## config.mk

```make
export PLATFORM = ihp-sg13g2
export DESIGN_NAME = fan_pwm_driver
export DESIGN_NICKNAME = d
export VERILOG_FILES = /design/src/rtl/fan_pwm_driver.sv
export SDC_FILE = /design/constraint.sdc
export NUM_CORES = 1
export LEC_CHECK = 0
export BUFFER_PORTS_ARGS = -buffer_cell sg13g2_buf_2
export CAP_MARGIN = 0
export CORE_MARGIN = 20
export CORE_UTILIZATION = 42
export CTS_CLUSTER_DIAMETER = 150
export CTS_CLUSTER_SIZE = 6
export DETAILED_ROUTE_END_ITERATION = 8
export GPL_TIMING_DRIVEN = 0
export HOLD_SLACK_MARGIN = 0.15
export PLACE_DENSITY = 0.56
export REMOVE_ABC_BUFFERS = 1
export SLEW_MARGIN = 40
export SYNTH_ARGS = -nofsm -noshare
export SYNTH_HDL_FRONTEND = slang
export SYNTH_SLANG_ARGS = --single-unit
export TNS_END_PERCENT = 50
```

## constraint.sdc

```tcl
create_clock -name clk -period 2.3 [get_ports clk]
set_input_delay 0.23 -clock clk [delete_from_list [all_inputs] [get_ports clk]]
set_output_delay 0.23 -clock clk [all_outputs]
set_load 0.05 [all_outputs]
```

## src/rtl/fan_pwm_driver.sv

```systemverilog
// Fan motor PWM driver: maps a 3-bit speed command to a duty target, kick-starts
// the fan from standstill, slew-limits later duty changes and updates PWM per period.
module fan_pwm_driver #(
    parameter int PWM_BITS    = 8,
    parameter int RAMP_DIV    = 16,
    parameter int KICK_CYCLES = 512
) (
    input  logic       clk,
    input  logic       reset,
    input  logic [2:0] fan_speed,
    output logic       fan_pwm,
    output logic [7:0] duty_current,
    output logic       fan_on,
    output logic       ramping
);

    localparam int RAMP_W = (RAMP_DIV > 1) ? $clog2(RAMP_DIV) : 1;
    localparam int KICK_W = (KICK_CYCLES > 1) ? $clog2(KICK_CYCLES) : 1;
    localparam logic [RAMP_W-1:0]   RAMP_LAST = RAMP_W'(RAMP_DIV - 1);
    localparam logic [KICK_W-1:0]   KICK_LAST = KICK_W'(KICK_CYCLES - 1);
    localparam logic [PWM_BITS-1:0] PWM_LAST  = '1;

    typedef enum logic [1:0] {
        IDLE,
        KICK,
        RAMP,
        HOLD
    } state_t;

    state_t              state;
    logic [2:0]          speed_q;
    logic [7:0]          target;
    logic [7:0]          duty_step;
    logic [7:0]          duty_shadow;
    logic [PWM_BITS-1:0] pwm_cnt;
    logic [RAMP_W-1:0]   ramp_cnt;
    logic [KICK_W-1:0]   kick_cnt;
    logic                pwm_compare;

    always_comb begin
        target = 8'd255;
        case (speed_q)
            3'd0:    target = 8'd0;
            3'd1:    target = 8'd64;
            3'd2:    target = 8'd128;
            3'd3:    target = 8'd192;
            default: target = 8'd255;
        endcase
    end

    // One LSB toward the target; never moves past it, so no wrap at 0 or 255.
    always_comb begin
        duty_step = duty_current;
        if (duty_current < target) begin
            duty_step = duty_current + 8'd1;
        end else if (duty_current > target) begin
            duty_step = duty_current - 8'd1;
        end
    end

    always_comb begin
        pwm_compare = (duty_shadow == 8'hFF) || (pwm_cnt < duty_shadow);
    end

    // The shadow only changes on the last count of a period, so no period is cut short.
    always_ff @(posedge clk) begin
        if (!reset) begin
            speed_q     <= 3'd0;
            pwm_cnt     <= '0;
            duty_shadow <= 8'd0;
        end else begin
            speed_q <= fan_speed;
            pwm_cnt <= pwm_cnt + PWM_BITS'(1);
            if (pwm_cnt == PWM_LAST) begin
                duty_shadow <= duty_current;
            end
        end
    end

    always_ff @(posedge clk) begin
        if (!reset) begin
            state        <= IDLE;
            duty_current <= 8'd0;
            ramp_cnt     <= '0;
            kick_cnt     <= '0;
            fan_pwm      <= 1'b0;
            fan_on       <= 1'b0;
            ramping      <= 1'b0;
        end else begin
            case (state)
                IDLE: begin
                    fan_pwm      <= 1'b0;
                    duty_current <= 8'd0;
                    if (target != 8'd0) begin
                        state    <= KICK;
                        kick_cnt <= '0;
                        fan_on   <= 1'b1;
                    end
                end
                KICK: begin
                    if (target == 8'd0) begin
                        state   <= IDLE;
                        fan_on  <= 1'b0;
                        fan_pwm <= 1'b0;
                    end else begin
                        fan_pwm  <= 1'b1;
                        kick_cnt <= kick_cnt + KICK_W'(1);
                        if (kick_cnt == KICK_LAST) begin
                            state        <= HOLD;
                            duty_current <= target;
                        end
                    end
                end
                HOLD: begin
                    fan_pwm <= pwm_compare;
                    if (target != duty_current) begin
                        state    <= RAMP;
                        ramp_cnt <= '0;
                        ramping  <= 1'b1;
                    end
                end
                RAMP: begin
                    fan_pwm  <= pwm_compare;
                    ramp_cnt <= (ramp_cnt == RAMP_LAST) ? '0 : ramp_cnt + RAMP_W'(1);
                    // Leave on the same edge the final step lands, not one edge later.
                    if ((duty_current == target) ||
                        ((ramp_cnt == RAMP_LAST) && (duty_step == target))) begin
                        duty_current <= target;
                        ramping      <= 1'b0;
                        if (target == 8'd0) begin
                            state   <= IDLE;
                            fan_on  <= 1'b0;
                            fan_pwm <= 1'b0;
                        end else begin
                            state <= HOLD;
                        end
                    end else if (ramp_cnt == RAMP_LAST) begin
                        duty_current <= duty_step;
                    end
                end
                default: begin
                    state <= IDLE;
                end
            endcase
        end
    end

endmodule

```

## ihp-sg13g2_excerpts/config.mk

```make
# Some lines of ihp-sg13g2/config.mk
# A value set with ?= is a default, which the design's own settings replace.
export DONT_USE_CELLS += \
sg13g2_lgcp_1 \
sg13g2_sighold \
sg13g2_slgcp_1 \
sg13g2_dfrbp_2
export MIN_ROUTING_LAYER    ?= Metal2
export MAX_ROUTING_LAYER    ?= Metal5
```

## ihp-sg13g2_excerpts/tech.lef

```lef
# Some lines of ihp-sg13g2/lef/sg13g2_tech.lef
LAYER Metal2
  TYPE ROUTING ;
  DIRECTION VERTICAL ;
  PITCH 0.48 ;
  WIDTH 0.20 ;
END Metal2
LAYER Metal3
  TYPE ROUTING ;
  DIRECTION HORIZONTAL ;
  PITCH 0.42 ;
  WIDTH 0.20 ;
END Metal3
LAYER Metal4
  TYPE ROUTING ;
  DIRECTION VERTICAL ;
  PITCH 0.48 ;
  WIDTH 0.20 ;
END Metal4
LAYER Metal5
  TYPE ROUTING ;
  DIRECTION HORIZONTAL ;
  PITCH 0.42 ;
  WIDTH 0.20 ;
END Metal5
# Some lines of ihp-sg13g2/lef/sg13g2_stdcell.lef
SITE CoreSite
  CLASS CORE ;
  SIZE 0.48 BY 3.78 ;
END CoreSite
```

## ihp-sg13g2_excerpts/setRC.tcl

```tcl
# Some lines of ihp-sg13g2/setRC.tcl
# Resistance in kohm and capacitance in pF, per um of wire. Final timing uses extracted values instead.
set_layer_rc -layer Metal2 -resistance 2.53519E-03 -capacitance 1.69121E-04
set_layer_rc -layer Metal3 -resistance 1.54329E-03 -capacitance 1.82832E-04
set_layer_rc -layer Metal4 -resistance 6.31424E-04 -capacitance 1.66454E-04
set_layer_rc -layer Metal5 -resistance 6.84051E-04 -capacitance 8.57431E-05
set_wire_rc -signal -resistance 2.07259E-03 -capacitance 1.73072E-04
set_wire_rc -clock -resistance 2.48603E-03 -capacitance 1.44812E-04
```

## ihp-sg13g2_excerpts/cells.lib

```liberty
/* Parts of the Liberty data used for synthesis and timing (excerpt, values as in the source). It
   holds, for a selection of cell families, the type with the most total area after synthesis (run
   1). Some cells of the worst setup path after synthesis (run 1) are included. Some of that path's
   arcs have their delay table, in full. Further tables are examples, with their first few index
   points only. Other cells, attributes and tables are omitted. */
/* ihp-sg13g2/lib/sg13g2_stdcell_typ_1p20V_25C.lib */
library (sg13g2_stdcell_typ_1p20V_25C) {
  delay_model : table_lookup;
  capacitive_load_unit (1,pf);
  leakage_power_unit : "1pW";
  time_unit : "1ns";
  voltage_unit : "1V";
  nom_temperature : 25;
  nom_voltage : 1.2;
  operating_conditions (sg13g2_stdcell_typ_1p20V_25C) {
    process : 1;
    temperature : 25;
    voltage : 1.2;
  }
  power_lut_template (POWER_7x7ds1) {
    variable_1 : input_transition_time;
    variable_2 : total_output_net_capacitance;
  }
  lu_table_template (TIMING_DELAY_7x7ds1) {
    variable_1 : input_net_transition;
    variable_2 : total_output_net_capacitance;
  }
  power_lut_template (passive_POWER_7x1ds1) {
    variable_1 : input_transition_time;
  }
  cell (sg13g2_a21oi_1) {
    area : 9.072;
    cell_leakage_power : 114.477;
    pin (Y) {
      direction : "output";
      function : "!((A1*A2)+B1)";
    }
    pin (A1) {
      direction : "input";
      capacitance : 0.00301392;
      rise_capacitance : 0.00298592;
      fall_capacitance : 0.00304192;
    }
    pin (A2) {
      direction : "input";
      capacitance : 0.00304949;
      rise_capacitance : 0.00309582;
      fall_capacitance : 0.00300316;
    }
    pin (B1) {
      direction : "input";
      capacitance : 0.00287829;
      rise_capacitance : 0.0029488;
      fall_capacitance : 0.00280779;
    }
  }
  cell (sg13g2_dfrbpq_1) {
    area : 48.9888;
    cell_leakage_power : 510.516;
    pin (Q) {
      direction : "output";
      function : "IQ";
      timing () {
        related_pin : "CLK";
        timing_sense : non_unate;
        timing_type : rising_edge;
        cell_fall (TIMING_DELAY_7x7ds1) {
          index_1 ("0.0186, 0.0966, 0.174, 0.3294, 0.6408, 1.263, 2.5074");
          index_2 ("0.001, 0.0234, 0.039, 0.0648, 0.108, 0.18, 0.3");
          values ( \
            "0.154285, 0.209118, 0.243731, 0.300859, 0.396453, 0.555453, 0.820278", \
            "0.191894, 0.246853, 0.281603, 0.338701, 0.434144, 0.593605, 0.857955", \
            "0.217177, 0.272107, 0.306819, 0.363899, 0.459339, 0.618299, 0.883161", \
            "0.253708, 0.308658, 0.343414, 0.400468, 0.495945, 0.654813, 0.919667", \
            "0.304544, 0.359502, 0.394272, 0.451322, 0.546755, 0.705678, 0.97054", \
            "0.373717, 0.428682, 0.463415, 0.520528, 0.615938, 0.774976, 1.03977", \
            "0.460282, 0.51517, 0.549932, 0.607023, 0.702482, 0.861511, 1.12629" \
          );
        }
      }
    }
    pin (CLK) {
      direction : "input";
      capacitance : 0.00276968;
      rise_capacitance : 0.00296935;
      fall_capacitance : 0.00253673;
      internal_power () {
        rise_power (passive_POWER_7x1ds1) {
          index_1 ("0.0186, 0.0966");
          values ( \
            "0.0110468, 0.0106605" \
          );
        }
      }
    }
    pin (D) {
      direction : "input";
      capacitance : 0.00141962;
      rise_capacitance : 0.00140953;
      fall_capacitance : 0.00142972;
    }
    pin (RESET_B) {
      direction : "input";
      capacitance : 0.00508666;
      rise_capacitance : 0.00509659;
      fall_capacitance : 0.00507838;
    }
    ff (IQ,IQN) {
      clear : "RESET_B'";
      clocked_on : "CLK";
      next_state : "D";
    }
  }
  cell (sg13g2_nand2_1) {
    area : 7.2576;
    cell_leakage_power : 81.2456;
    pin (Y) {
      direction : "output";
      function : "!(A*B)";
    }
    pin (A) {
      direction : "input";
      capacitance : 0.00288593;
      rise_capacitance : 0.00292764;
      fall_capacitance : 0.00284422;
    }
    pin (B) {
      direction : "input";
      capacitance : 0.00297812;
      rise_capacitance : 0.00309603;
      fall_capacitance : 0.0028602;
    }
  }
  cell (sg13g2_nor2_1) {
    area : 7.2576;
    cell_leakage_power : 82.9235;
    pin (Y) {
      direction : "output";
      function : "!(A+B)";
    }
    pin (A) {
      direction : "input";
      capacitance : 0.00304068;
      rise_capacitance : 0.00301218;
      fall_capacitance : 0.00306918;
    }
    pin (B) {
      direction : "input";
      capacitance : 0.00291906;
      rise_capacitance : 0.00299277;
      fall_capacitance : 0.00284534;
    }
  }
  cell (sg13g2_o21ai_1) {
    area : 9.072;
    cell_leakage_power : 126.64;
    pin (Y) {
      direction : "output";
      function : "!((A1+A2)*B1)";
      internal_power () {
        related_pin : "B1";
        rise_power (POWER_7x7ds1) {
          index_1 ("0.0186, 0.0966, 0.174");
          index_2 ("0.001, 0.0234");
          values ( \
            "0.00172614, 0.00224959", \
            "0.00156982, 0.00200902", \
            "0.00172095, 0.00186158" \
          );
        }
      }
    }
    pin (A1) {
      direction : "input";
      capacitance : 0.00337155;
      rise_capacitance : 0.00346418;
      fall_capacitance : 0.00327892;
    }
    pin (A2) {
      direction : "input";
      capacitance : 0.0033406;
      rise_capacitance : 0.00352754;
      fall_capacitance : 0.00315366;
    }
    pin (B1) {
      direction : "input";
      capacitance : 0.00320963;
      rise_capacitance : 0.00329962;
      fall_capacitance : 0.00311964;
    }
  }
  cell (sg13g2_or4_1) {
    area : 14.5152;
    pin (X) {
      direction : "output";
      function : "(A+B+C+D)";
      timing () {
        related_pin : "A";
        timing_sense : positive_unate;
        timing_type : combinational;
        cell_fall (TIMING_DELAY_7x7ds1) {
          index_1 ("0.0186, 0.0966, 0.174, 0.3294, 0.6408, 1.263, 2.5074");
          index_2 ("0.001, 0.0234, 0.039, 0.0648, 0.108, 0.18, 0.3");
          values ( \
            "0.186325, 0.273292, 0.314355, 0.376627, 0.47518, 0.635858, 0.90263", \
            "0.21251, 0.299456, 0.341238, 0.403, 0.501472, 0.662333, 0.928837", \
            "0.231399, 0.318971, 0.360401, 0.422785, 0.520952, 0.681753, 0.948369", \
            "0.259576, 0.349301, 0.391453, 0.454151, 0.552887, 0.713769, 0.980452", \
            "0.297874, 0.392412, 0.436033, 0.500334, 0.599201, 0.760749, 1.0277", \
            "0.342544, 0.448359, 0.494647, 0.560988, 0.661532, 0.823234, 1.09098", \
            "0.390952, 0.517973, 0.570618, 0.642783, 0.748923, 0.912335, 1.18113" \
          );
        }
      }
    }
    pin (A) {
      direction : "input";
      capacitance : 0.00258785;
      rise_capacitance : 0.00260102;
      fall_capacitance : 0.00257468;
    }
    pin (B) {
      direction : "input";
      capacitance : 0.00249715;
      rise_capacitance : 0.00253225;
      fall_capacitance : 0.00246206;
    }
    pin (C) {
      direction : "input";
      capacitance : 0.00246439;
      rise_capacitance : 0.00251537;
      fall_capacitance : 0.00241342;
    }
    pin (D) {
      direction : "input";
      capacitance : 0.00238229;
      rise_capacitance : 0.00248657;
      fall_capacitance : 0.00227801;
    }
  }
}
```

# Yosys cells after proc, flatten, opt, wreduce, memory -nomap -nowiden
# Index checks and enable logic that the tools add are counted.
# W data, S select, Z words.
[word_totals]
reg_bits = 45
in_bits = 5
output_inout_bits = 11
[classes]
add_sub_neg = 5
magnitude_cmp = 3
eq_ne = 20
n_mux = 32
n_reduce_logical = 16
[ops]
columns = ["operator", "n"]
rows = [
  ["$mux W8", 6],
  ["$pmux W8 S4", 1],
  ["$pmux W8 S3", 1],
  ["$mux W9", 2],
  ["$pmux W9 S2", 1],
  ["$add A8 B1 Y8 const B", 2],
  ["$eq A8 B8 Y1", 2],
  ["$eq A8 B8 Y1 const B", 2],
  ["$lt A8 B8 Y1", 2],
  ["$mux W2", 6],
  ["$ne A2 B2 Y1 const B", 5],
  ["$add A9 B1 Y9 const B", 1],
  ["$eq A9 B9 Y1 const B", 1],
  ["$reduce_and A3 Y1", 3],
  ["$gt A8 B8 Y1", 1],
  ["$logic_not A8 Y1", 1],
  ["$mux W1", 8],
  ["$mux W4", 2],
  ["$ne A8 B8 Y1", 1],
  ["$pmux W2 S4", 1],
  ["$pmux W4 S2", 1],
  ["$reduce_and A4 Y1", 2],
  ["$reduce_bool A8 Y1", 1],
  ["$sub A8 B1 Y8 const B", 1],
  ["17 further kinds", 22],
]

# Longest topological paths before layout
# Gate-level depths: netlist (run 1).
[depth]
word_depth = 10
ltp_mapped = 12
ltp_nobuf = 9

# Worst setup path before layout (run 1)
# Ideal clock, no wire load.
[synth_path]
path_type = "register to register"
from = "reg duty_current[1]"
to = "reg fan_pwm"
setup_ns = 0.138
arrival_ns = 1.725
required_time_ns = 2.162
slack_ns = 0.436
stages_incl_launch_ff = 11
period_less_slack_ns = 1.864
path_cell_list = "dfrbpq_1 buf_4 nor4_2 a22oi_1 o21ai_1 mux2_1 or4_1 and3_1 a221oi_1 o21ai_1 a221oi_1"
[synth_via]
elab_chain_cells = 8
[synth_lines]
columns = ["item", "line_no", "source"]
rows = [
  ["start: declaration", "12", "output logic [7:0] duty_current,"],
  ["start signal: assignment", "110", "duty_current <= target;"],
  ["start signal: assignment", "128", "duty_current <= target;"],
  ["start signal: assignment", "138", "duty_current <= duty_step;"],
  ["$sub A8 B1 Y8 / $gt A8 B8 Y1 (equally long branches)", "57, 56", ""],
  ["$mux W8", "56", "end else if (duty_current > target) begin"],
  ["$mux W8", "54", "if (duty_current < target) begin"],
  ["$eq A8 B8 Y1", "127", "((ramp_cnt == RAMP_LAST) && (duty_step == target))) begin"],
  ["$logic_and A1 B1 Y1", "127", ""],
  ["$logic_or A1 B1 Y1 *", "126", "if ((duty_current == target) ||"],
  ["$mux W1 *", "126", ""],
  ["$pmux W1 S4 *", "90", "case (state)"],
  ["end signal: assignment", "115", "fan_pwm <= pwm_compare;"],
  ["end signal: assignment", "123", "fan_pwm <= pwm_compare;"],
  ["end: declaration", "11", "output logic fan_pwm,"],
]
# Every way passes the cells marked *; elsewhere a longest branch is shown, timed or not.
# A chain may end at the register's enable or synchronous reset.

# Final worst setup path (run 1)
[layout_path]
from = "reg speed_q[0]"
to = "reg duty_current[7]"
[layout_via]
elab_chain_cells = 10
[layout_lines]
columns = ["item", "line_no", "source"]
rows = [
  ["start: declaration", "31", "logic [2:0] speed_q;"],
  ["start signal: assignment", "72", "speed_q <= fan_speed;"],
  ["$eq A3 B2 Y1 (tied with other cells)", "42", "case (speed_q)"],
  ["$pmux W8 S4 *", "42", ""],
  ["$gt A8 B8 Y1", "56", ""],
  ["$mux W8", "56", ""],
  ["$mux W8", "54", ""],
  ["$eq A8 B8 Y1", "127", ""],
  ["$logic_and A1 B1 Y1", "127", ""],
  ["$logic_or A1 B1 Y1", "126", ""],
  ["$ne A3 B3 Y1 (no source line) / $mux W8 (equally long branches)", "--", ""],
  ["$reduce_and A4 Y1 (no source line) / $pmux W8 S3 (equally long branches)", "--", ""],
]
# Every way passes the cells marked *; elsewhere a longest branch is shown, timed or not. The select of a mux whose other input is x is not followed.

# Use of the excerpt's cells after synthesis (run 1)
[synth_cells_by_type]
columns = ["cell", "n", "area_um2"]
rows = [
  ["dfrbpq_1", 45, 2204.5],
  ["o21ai_1", 46, 417.3],
  ["nor2_1", 52, 377.4],
  ["a21oi_1", 34, 308.4],
  ["nand2_1", 41, 297.6],
  ["or4_1", 1, 14.5],
  ["other types (27)", 166, 1819.5],
  ["total", 385, 5439.3],
]

# Slew, load and delay along the worst setup path after synthesis (run 1)
# Ideal clock, no wire load.
[synth_path_start]
path_type = "register to register"
launch_clock_arrival_ns = 0.0000
[synth_arcs]
columns = ["cell", "arc", "edges", "input_slew_ns", "output_load_pF", "cell_delay_ns", "t_out_ns"]
rows = [
  ["dfrbpq_1", "CLK -> Q", "rise -> fall", 0.0000, 0.0559, 0.2722, 0.2722],
  ["buf_4", "A -> X", "fall -> fall", 0.1756, 0.0314, 0.1470, 0.4192],
  ["nor4_2", "A -> Y", "fall -> rise", 0.0440, 0.0093, 0.1692, 0.5884],
  ["a22oi_1", "B2 -> Y", "rise -> fall", 0.1408, 0.0032, 0.0798, 0.6682],
  ["o21ai_1", "A2 -> Y", "fall -> rise", 0.0690, 0.0110, 0.1501, 0.8183],
  ["mux2_1", "S -> X", "rise -> fall", 0.1479, 0.0026, 0.1907, 1.0090],
  ["or4_1", "A -> X", "fall -> fall", 0.0341, 0.0055, 0.2091, 1.2181],
  ["and3_1", "C -> X", "fall -> fall", 0.0501, 0.0030, 0.0898, 1.3079],
  ["a221oi_1", "B2 -> Y", "fall -> rise", 0.0235, 0.0122, 0.2091, 1.5170],
  ["o21ai_1", "A1 -> Y", "rise -> fall", 0.2197, 0.0058, 0.1231, 1.6401],
  ["a221oi_1", "C1 -> Y", "fall -> rise", 0.0768, 0.0014, 0.0851, 1.7253],
]
[synth_capture]
arrival_ns = 1.7253
required_time_ns = 2.1616
slack_ns = 0.4363

==> results.txt, run 1 <==
run status: finished clean
Max Slew Vio Count: 0
Pre-antenna DRT Iters: 4
CP Data Arrival Time: 2.22 ns
WL final: 10,410 µm
CTS tree: built
Finished Cell Area: 6115 µm²
post-synthesis sequential area ratio: 0.4053
DRC: 0
Syn Inst Count: 385
final critical-path required period: 2.098 ns
Multi-input gate area: 2832 µm²
# setup viols final: 0
Syn. warnings: 1
CTS Sinks: 45
antenna violations before repair: 0
wire length per cell: 21.87 µm
n_diodes: 0
ratio of cells with drive above 1 in the final layout: 0.06723
tapcell count: 0
DR iter-0 viols: 131
Register Area: 2205 µm²
CTS Buffer Depth: 2
worst hold slack: 0.2983 ns
area grow syn2layout: 12.41%
total power density per cell area: 258.6 nW/µm²
Reg2Reg Depth: 11
H-tree levels: 3
Netlist cell types: 33
Die H: 153.8 µm
dpl hpwl: 8009 µm
Hold Crit Class: reg2reg
worst hold start: ramp_cnt[3]
Die Wd: 153.8 µm
fin crit share: 0.9123
later-pin clock latency in the skew report: 0.24 ns
FF-to-FF Start: speed_q[0]
Antenna Violating Nets Remaining: 0
TritonCTS Buffers: 9
largest net degree at the start of global routing: 9
IO buf count: 15
Crit path required time: 2.42 ns
Initial Utilization: 0.4380
worst rel slew slack: 0.8240
hold path cells: 2
Worst setup EP type: flop
clk_skew: 0.01090 ns
Worst VDD drop: 3151 µV
Reg clk slew, reported paths: 0.06 ns
Hold EP: ramp_cnt[3]
Power Total: 0.001581 W
#FFs+latches synth: 45
worst r2r dst: duty_current[7]
via count: 2,794
Worst Setup SP: speed_q[0]
Max Freq: 476.6 MHz
Syn Area/Cell: 14.13 µm²
global-route wire length before repair: 17,190 µm
routed vias/inst: 5.870
Final #Nets: 480
Hold Vio Cnt, Final: 0
Worst-Margin Slew: 0.4414 ns
Setup CP Type: reg2reg
CP max FO: 8
Post-Syn Area: 5440 µm²
fillcell total: 768
Final GP Congestion: 0.4865
GRT Util Overall: 0.06338
die area: 23,660 µm²
CTS root buffer: buf_4
total I/O pin count: 16
Post-Route Setup TNS: 0 ns
GR Overflow Total: 0
setup slack on the worst flop-to-flop path: 0.20 ns
leakage: 410.0 nW
Startpoint Class: flop
Post-DP Area: 5870 µm²
number of global-route vias before repair: 2,853
max-fanout violation count: 0
Cell Rows: 29
Core Region: 12,420 µm²
RSZ-0062 raised after global routing: false
Max Cap Viol: 0
[power by group]
| part | switching (W) | total, W | internal (W) |
|---|---|---|---|
| combinational | 0.000109 | 0.000165 | 0.0000561 |
| sequential | 0.00000801 | 0.00108 | 0.00107 |
| clock | 0.000186 | 0.000334 | 0.000148 |
| total | 0.000303 | 0.00158 | 0.00128 |
[kinds of logic (layout without fill, tap and decap cells)]
family                    after synthesis  after routing  share of synthesized area
and+or+nand+nor                       168            168                     0.2655
xor gates and xnor gates               17             17                    0.04537
other                                   1             45                   0.001334
AOI/OAI and AO/OA                     108            108                     0.1998
DFF                                    45             45                     0.4053
muxes                                   3              3                    0.01001
buffers and inverters                  43             90                    0.07272
[worst max path at each step]
stage / end / slack [ns] / cells past startpoint
2_1_floorplan: fan_pwm / 0.33 / 9
3_5_place_dp: fan_pwm / -0.02 / 12
4_1_cts: fan_pwm / 0.06 / 12
3_3_place_gp: fan_pwm / -0.05 / 9
5_1_grt: fan_pwm / 0.01 / 12
6_report: duty_current[7] / 0.20 / 11
[cell usage in the layout, fill, tap and decap left out, drive strengths merged, types with 11 or more instances in the layout]
| cell type | count |
|---|---|
| inv | 23 |
| o21ai | 46 |
| nand3 | 11 |
| and2 | 13 |
| buf | 63 |
| a21oi | 36 |
| nor3 | 16 |
| nand2 | 41 |
| tiehi | 45 |
| nor2 | 53 |
| dfrbpq | 45 |
[registers in the layout, indices dropped and copies added, names as in the netlist]
signal,count
kick_cnt,9
duty_current,8
duty_shadow,8
pwm_cnt,8
ramp_cnt,4
speed_q,3
state,2
fan_on,1
fan_pwm,1
ramping,1
[cells in the mapped netlist, drive strengths merged]
| master | n | area [µm²] |
|---|---|---|
| nor2 | 53 | 388.3 |
| o21ai | 46 | 417.3 |
| dfrbpq | 45 | 2204 |
| nand2 | 41 | 297.6 |
| a21oi | 36 | 337.5 |
| buf | 23 | 286.7 |
| inv | 20 | 108.9 |
| nor3 | 16 | 152.4 |
| and2 | 13 | 117.9 |
| nand3 | 11 | 99.79 |
| xnor2 | 10 | 145.2 |
| a21o | 9 | 114.3 |
| a221oi | 9 | 130.6 |
| a22oi | 8 | 86.79 |
| nand2b | 7 | 63.50 |
| xor2 | 7 | 101.6 |
| and4 | 6 | 87.09 |
| nand4 | 5 | 54.43 |
| nor2b | 5 | 45.36 |
| mux2 | 3 | 54.43 |
| nand3b | 3 | 38.10 |
| or2 | 3 | 27.22 |
| and3 | 2 | 25.40 |
| nor4 | 2 | 32.66 |
| or4 | 1 | 14.52 |
| tiehi | 1 | 7.258 |
[critical path: stages, from the launching register on]
cell and delay (ns):
dfrbpq_1 0.19, buf_1 0.16, nor3_2 0.08, buf_1 0.16
nor3_1 0.39, nand2_1 0.11, nor2_1 0.25, a21o_1 0.18
buf_1 0.17, and4_1 0.19, a221oi_1 0.04, nor2_1 0.07
[through the flow]
stage | instances | worst slack, ns | utilization
final | 476 | 0.2017 | 0.4924
after global routing | 476 | 0.01053 | 0.4924
after CTS | 473 | 0.05515 | 0.4890
after detailed placement | 457 | -0.02304 | 0.4727
after global placement | 421 | -0.05202 | 0.4516
after floorplan | 406 | 0.3332 | -
[timing repair]
item,CTS,global route
resized for setup,0,4
setup endpoints to repair,1,7
pin swaps,1,1
endpoints found under the hold margin,3,2
setup buffers,1,2
hold buffers,3,1
[final cells by class]
type,count,share of cell area
Clock buffer,9,0.02137
Clock inverter,3,0.002671
Inverter,20,0.01780
Multi-Input combinational cell,296,0.4632
Sequential cell,45,0.3605
Tie cell,45,0.05341
Timing Repair Buffer,58,0.08101
[metal layers]
layer | part of all wire | global-route usage | vias up | wire [µm]
Metal4 | 0.028 | 0 | 2 | 291
Metal3 | 0.48 | 0.1108 | 64 | 4985
Metal2 | 0.49 | 0.1466 | 1224 | 5129
Metal1 | - | - | 1504 | -
Metal5 | 0.00058 | 0 | - | 6
Power figures use the tool's default switching activity.
==> run 2, diff against run 1 <==
ABC_AREA = 1   (was unset)
==> results.txt, run 2 <==
Final #Nets: 481
FF-to-FF Start: duty_current[4]
worst hold slack: 0.2948 ns
Core Region: 11,530 µm²
top cell type's share of synthesized area: 0.4385
Largest register FFs: 9
Startpoint Class: flop
main combinational cell family by area after synthesis: simple AND/OR/NAND/NOR gates
Largest Register: kick_cnt
die area: 22,320 µm²
commonest non-fill, non-tap cell in the layout: nand2_1
Setup crit end: duty_current[7]
DR iter-0 viols: 137
CP Data Arrival Time: 2.19 ns
Cell Rows: 28
Die H: 149.4 µm
CTS Sinks: 45
final critical-path required period: 2.080 ns
Max Slew Vio Count: 0
Worst setup EP type: flop
critical path cell sequence: buf_2, nand2_1, inv_1, nand2_1, nand2_1, inv_1, nor3_2, nor2b_2, nand3_1, buf_4, nand2_2, nand2_1, nand2_2, nor2_2, nand3_1, nand2_1, nand2_2, nand4_1, buf_4, nand2_2, buf_1, nand2_1, nor2b_1
CTS tree: built
Setup CP Type: reg2reg
ranking of synthesized cells by area: dfrbpq_1 44%, nand2_1 11%, nor2_1 7.4%
Multi-input gate area: 2446 µm²
Simple-Gate Fraction of Synth Area: 0.3627
Max Freq: 480.8 MHz
Max Cap Viol: 0
multiplexer share of the synthesized area: 0
DRC: 0
IO buf count: 15
Worst VDD drop: 4514 µV
Pre-antenna DRT Iters: 4
Reg clk slew, reported paths: 0.05 ns
Register Area: 2219 µm²
number of global-route vias before repair: 2,522
post-synth top area cell: dfrbpq_1
post-synthesis sequential area ratio: 0.4385
xor/xnor share of the synthesized area: 0.01732
most frequent cells in the layout: 73 x nand2_1, 54 x inv_1, 51 x nor2_1, 45 x tiehi, 37 x dfrbpq_1
total power density per cell area: 479.4 nW/µm²
Compound-Gate Fraction of Synth Area: 0.1042
CTS root buffer: buf_4
Initial Utilization: 0.4360
Final GP Congestion: 0.4876
tapcell count: 0
via count: 2,524
Post-Layout Cell Count: 477
WL final: 8728 µm
Synth top cells by count: 74 x nand2_1, 52 x inv_1, 51 x nor2_1
Syn Area/Cell: 12.92 µm²
Finished Cell Area: 5806 µm²
global-route wire length before repair: 14,410 µm
Die Wd: 149.4 µm
Syn. warnings: 1
Crit path required time: 2.41 ns
CP max FO: 8
Syn Inst Count: 389
run status: finished clean
H-tree levels: 3
clk_skew: 0.007101 ns
# setup viols final: 0
Hold Crit Class: reg2reg
crit-path leading delay family: simple AND/OR/NAND/NOR gates
routed vias/inst: 5.291
top-count cell post-synth: nand2_1
Largest stage delay, worst path: 0.23 ns
setup slack on the worst flop-to-flop path: 0.22 ns
fin crit share: 0.9042
area grow syn2layout: 15.48%
main flop type after synthesis: dfrbpq_1
largest net degree at the start of global routing: 9
Worst-Margin Slew: 0.2914 ns
Antenna Violating Nets Remaining: 0
GRT Util Overall: 0.05688
Netlist cell types: 27
Post-DP Area: 5487 µm²
#FFs+latches synth: 45
critical path's most frequent cell: nand2_1
GR Overflow Total: 0
TritonCTS Buffers: 9
worst r2r dst: duty_current[7]
Reg2Reg Depth: 23
dpl hpwl: 6714 µm
max-fanout violation count: 0
CP max stage cell: dfrbpq_1
n_diodes: 0
Hold Vio Cnt, Final: 0
total I/O pin count: 16
crit path buf inv count: 6
CTS Buffer Depth: 2
ratio of cells with drive above 1 in the final layout: 0.1153
fillcell total: 744
worst rel slew slack: 0.8838
Worst Setup SP: duty_current[4]
wire length per cell: 18.30 µm
CP Depth: 23
leakage: 367.2 nW
antenna violations before repair: 0
DP Cell Count: 452
later-pin clock latency in the skew report: 0.24 ns
Post-Syn Area: 5028 µm²
[run 2: kinds of logic after synthesis]
family | Yosys count
xor+xnor | 6
flops | 45
buf+inv | 62
other cells | 1
simple gates | 221
compound gates | 54
[run 2: metrics by stage]
step                setup slack, ns  utilization  power, W  TNS (ns)
global placement            -0.3589       0.4676  0.002364    -2.758
floorplan                    0.2151            -  0.002111         0
CTS                         0.01539       0.4948  0.002737         0
detailed placement         -0.07857       0.4758  0.002384   -0.5391
finish                       0.2203       0.5035  0.002783         0
global route               -0.01309       0.5035  0.002990  -0.03818
[run 2: metal layers]
layer | part of all wire | global-route usage | vias to the layer above | wire, µm
Metal5 | 0.0015 | 0 | - | 13
Metal4 | 0.021 | 0 | 3 | 181
Metal3 | 0.45 | 0.09348 | 36 | 3910
Metal2 | 0.53 | 0.1393 | 1069 | 4622
Metal1 | - | - | 1416 | -
[run 2: final cells by class]
class / instances / share of cell area
Clock inverter: 3 / 0.002813
Inverter: 53 / 0.05031
Tie cell: 45 / 0.05625
Clock buffer: 9 / 0.02250
Timing Repair Buffer: 41 / 0.06469
Sequential cell: 45 / 0.3822
Multi-Input combinational cell: 281 / 0.4212
[run 2: how the worst min path moves through the flow]
stage / start / endpoint / slack [ns] / cells after the start
floorplan: pwm_cnt[0] / pwm_cnt[0] / 0.26 / 1
global placement: pwm_cnt[0] / pwm_cnt[0] / 0.28 / 1
detailed placement: pwm_cnt[0] / pwm_cnt[0] / 0.29 / 1
CTS: ramp_cnt[2] / ramp_cnt[2] / 0.30 / 2
global route: reset / duty_shadow[6] / 0.30 / 4
finish: ramp_cnt[2] / ramp_cnt[2] / 0.29 / 2
[run 2: worst register-to-register path: cells and delay by family, from the launching register on]
kind          cells  stage delay, ns
buf+inv           6            0.57
simple gates     17            1.17
flops             1            0.23
[run 2: power breakdown]
part           internal [W]  switching [W]  total [W]
registers           0.00121      0.0000957    0.00130
logic              0.000437       0.000719    0.00116
clock network      0.000148       0.000176   0.000324
[run 2: timing repair]
action / in CTS / in global routing
pin swaps: 1 / 7
setup buffers: 2 / 8
setup endpoints to repair: 8 / 11
hold buffers: 3 / 0
resized for setup: 1 / 13
endpoints found under the hold margin: 3 / 0
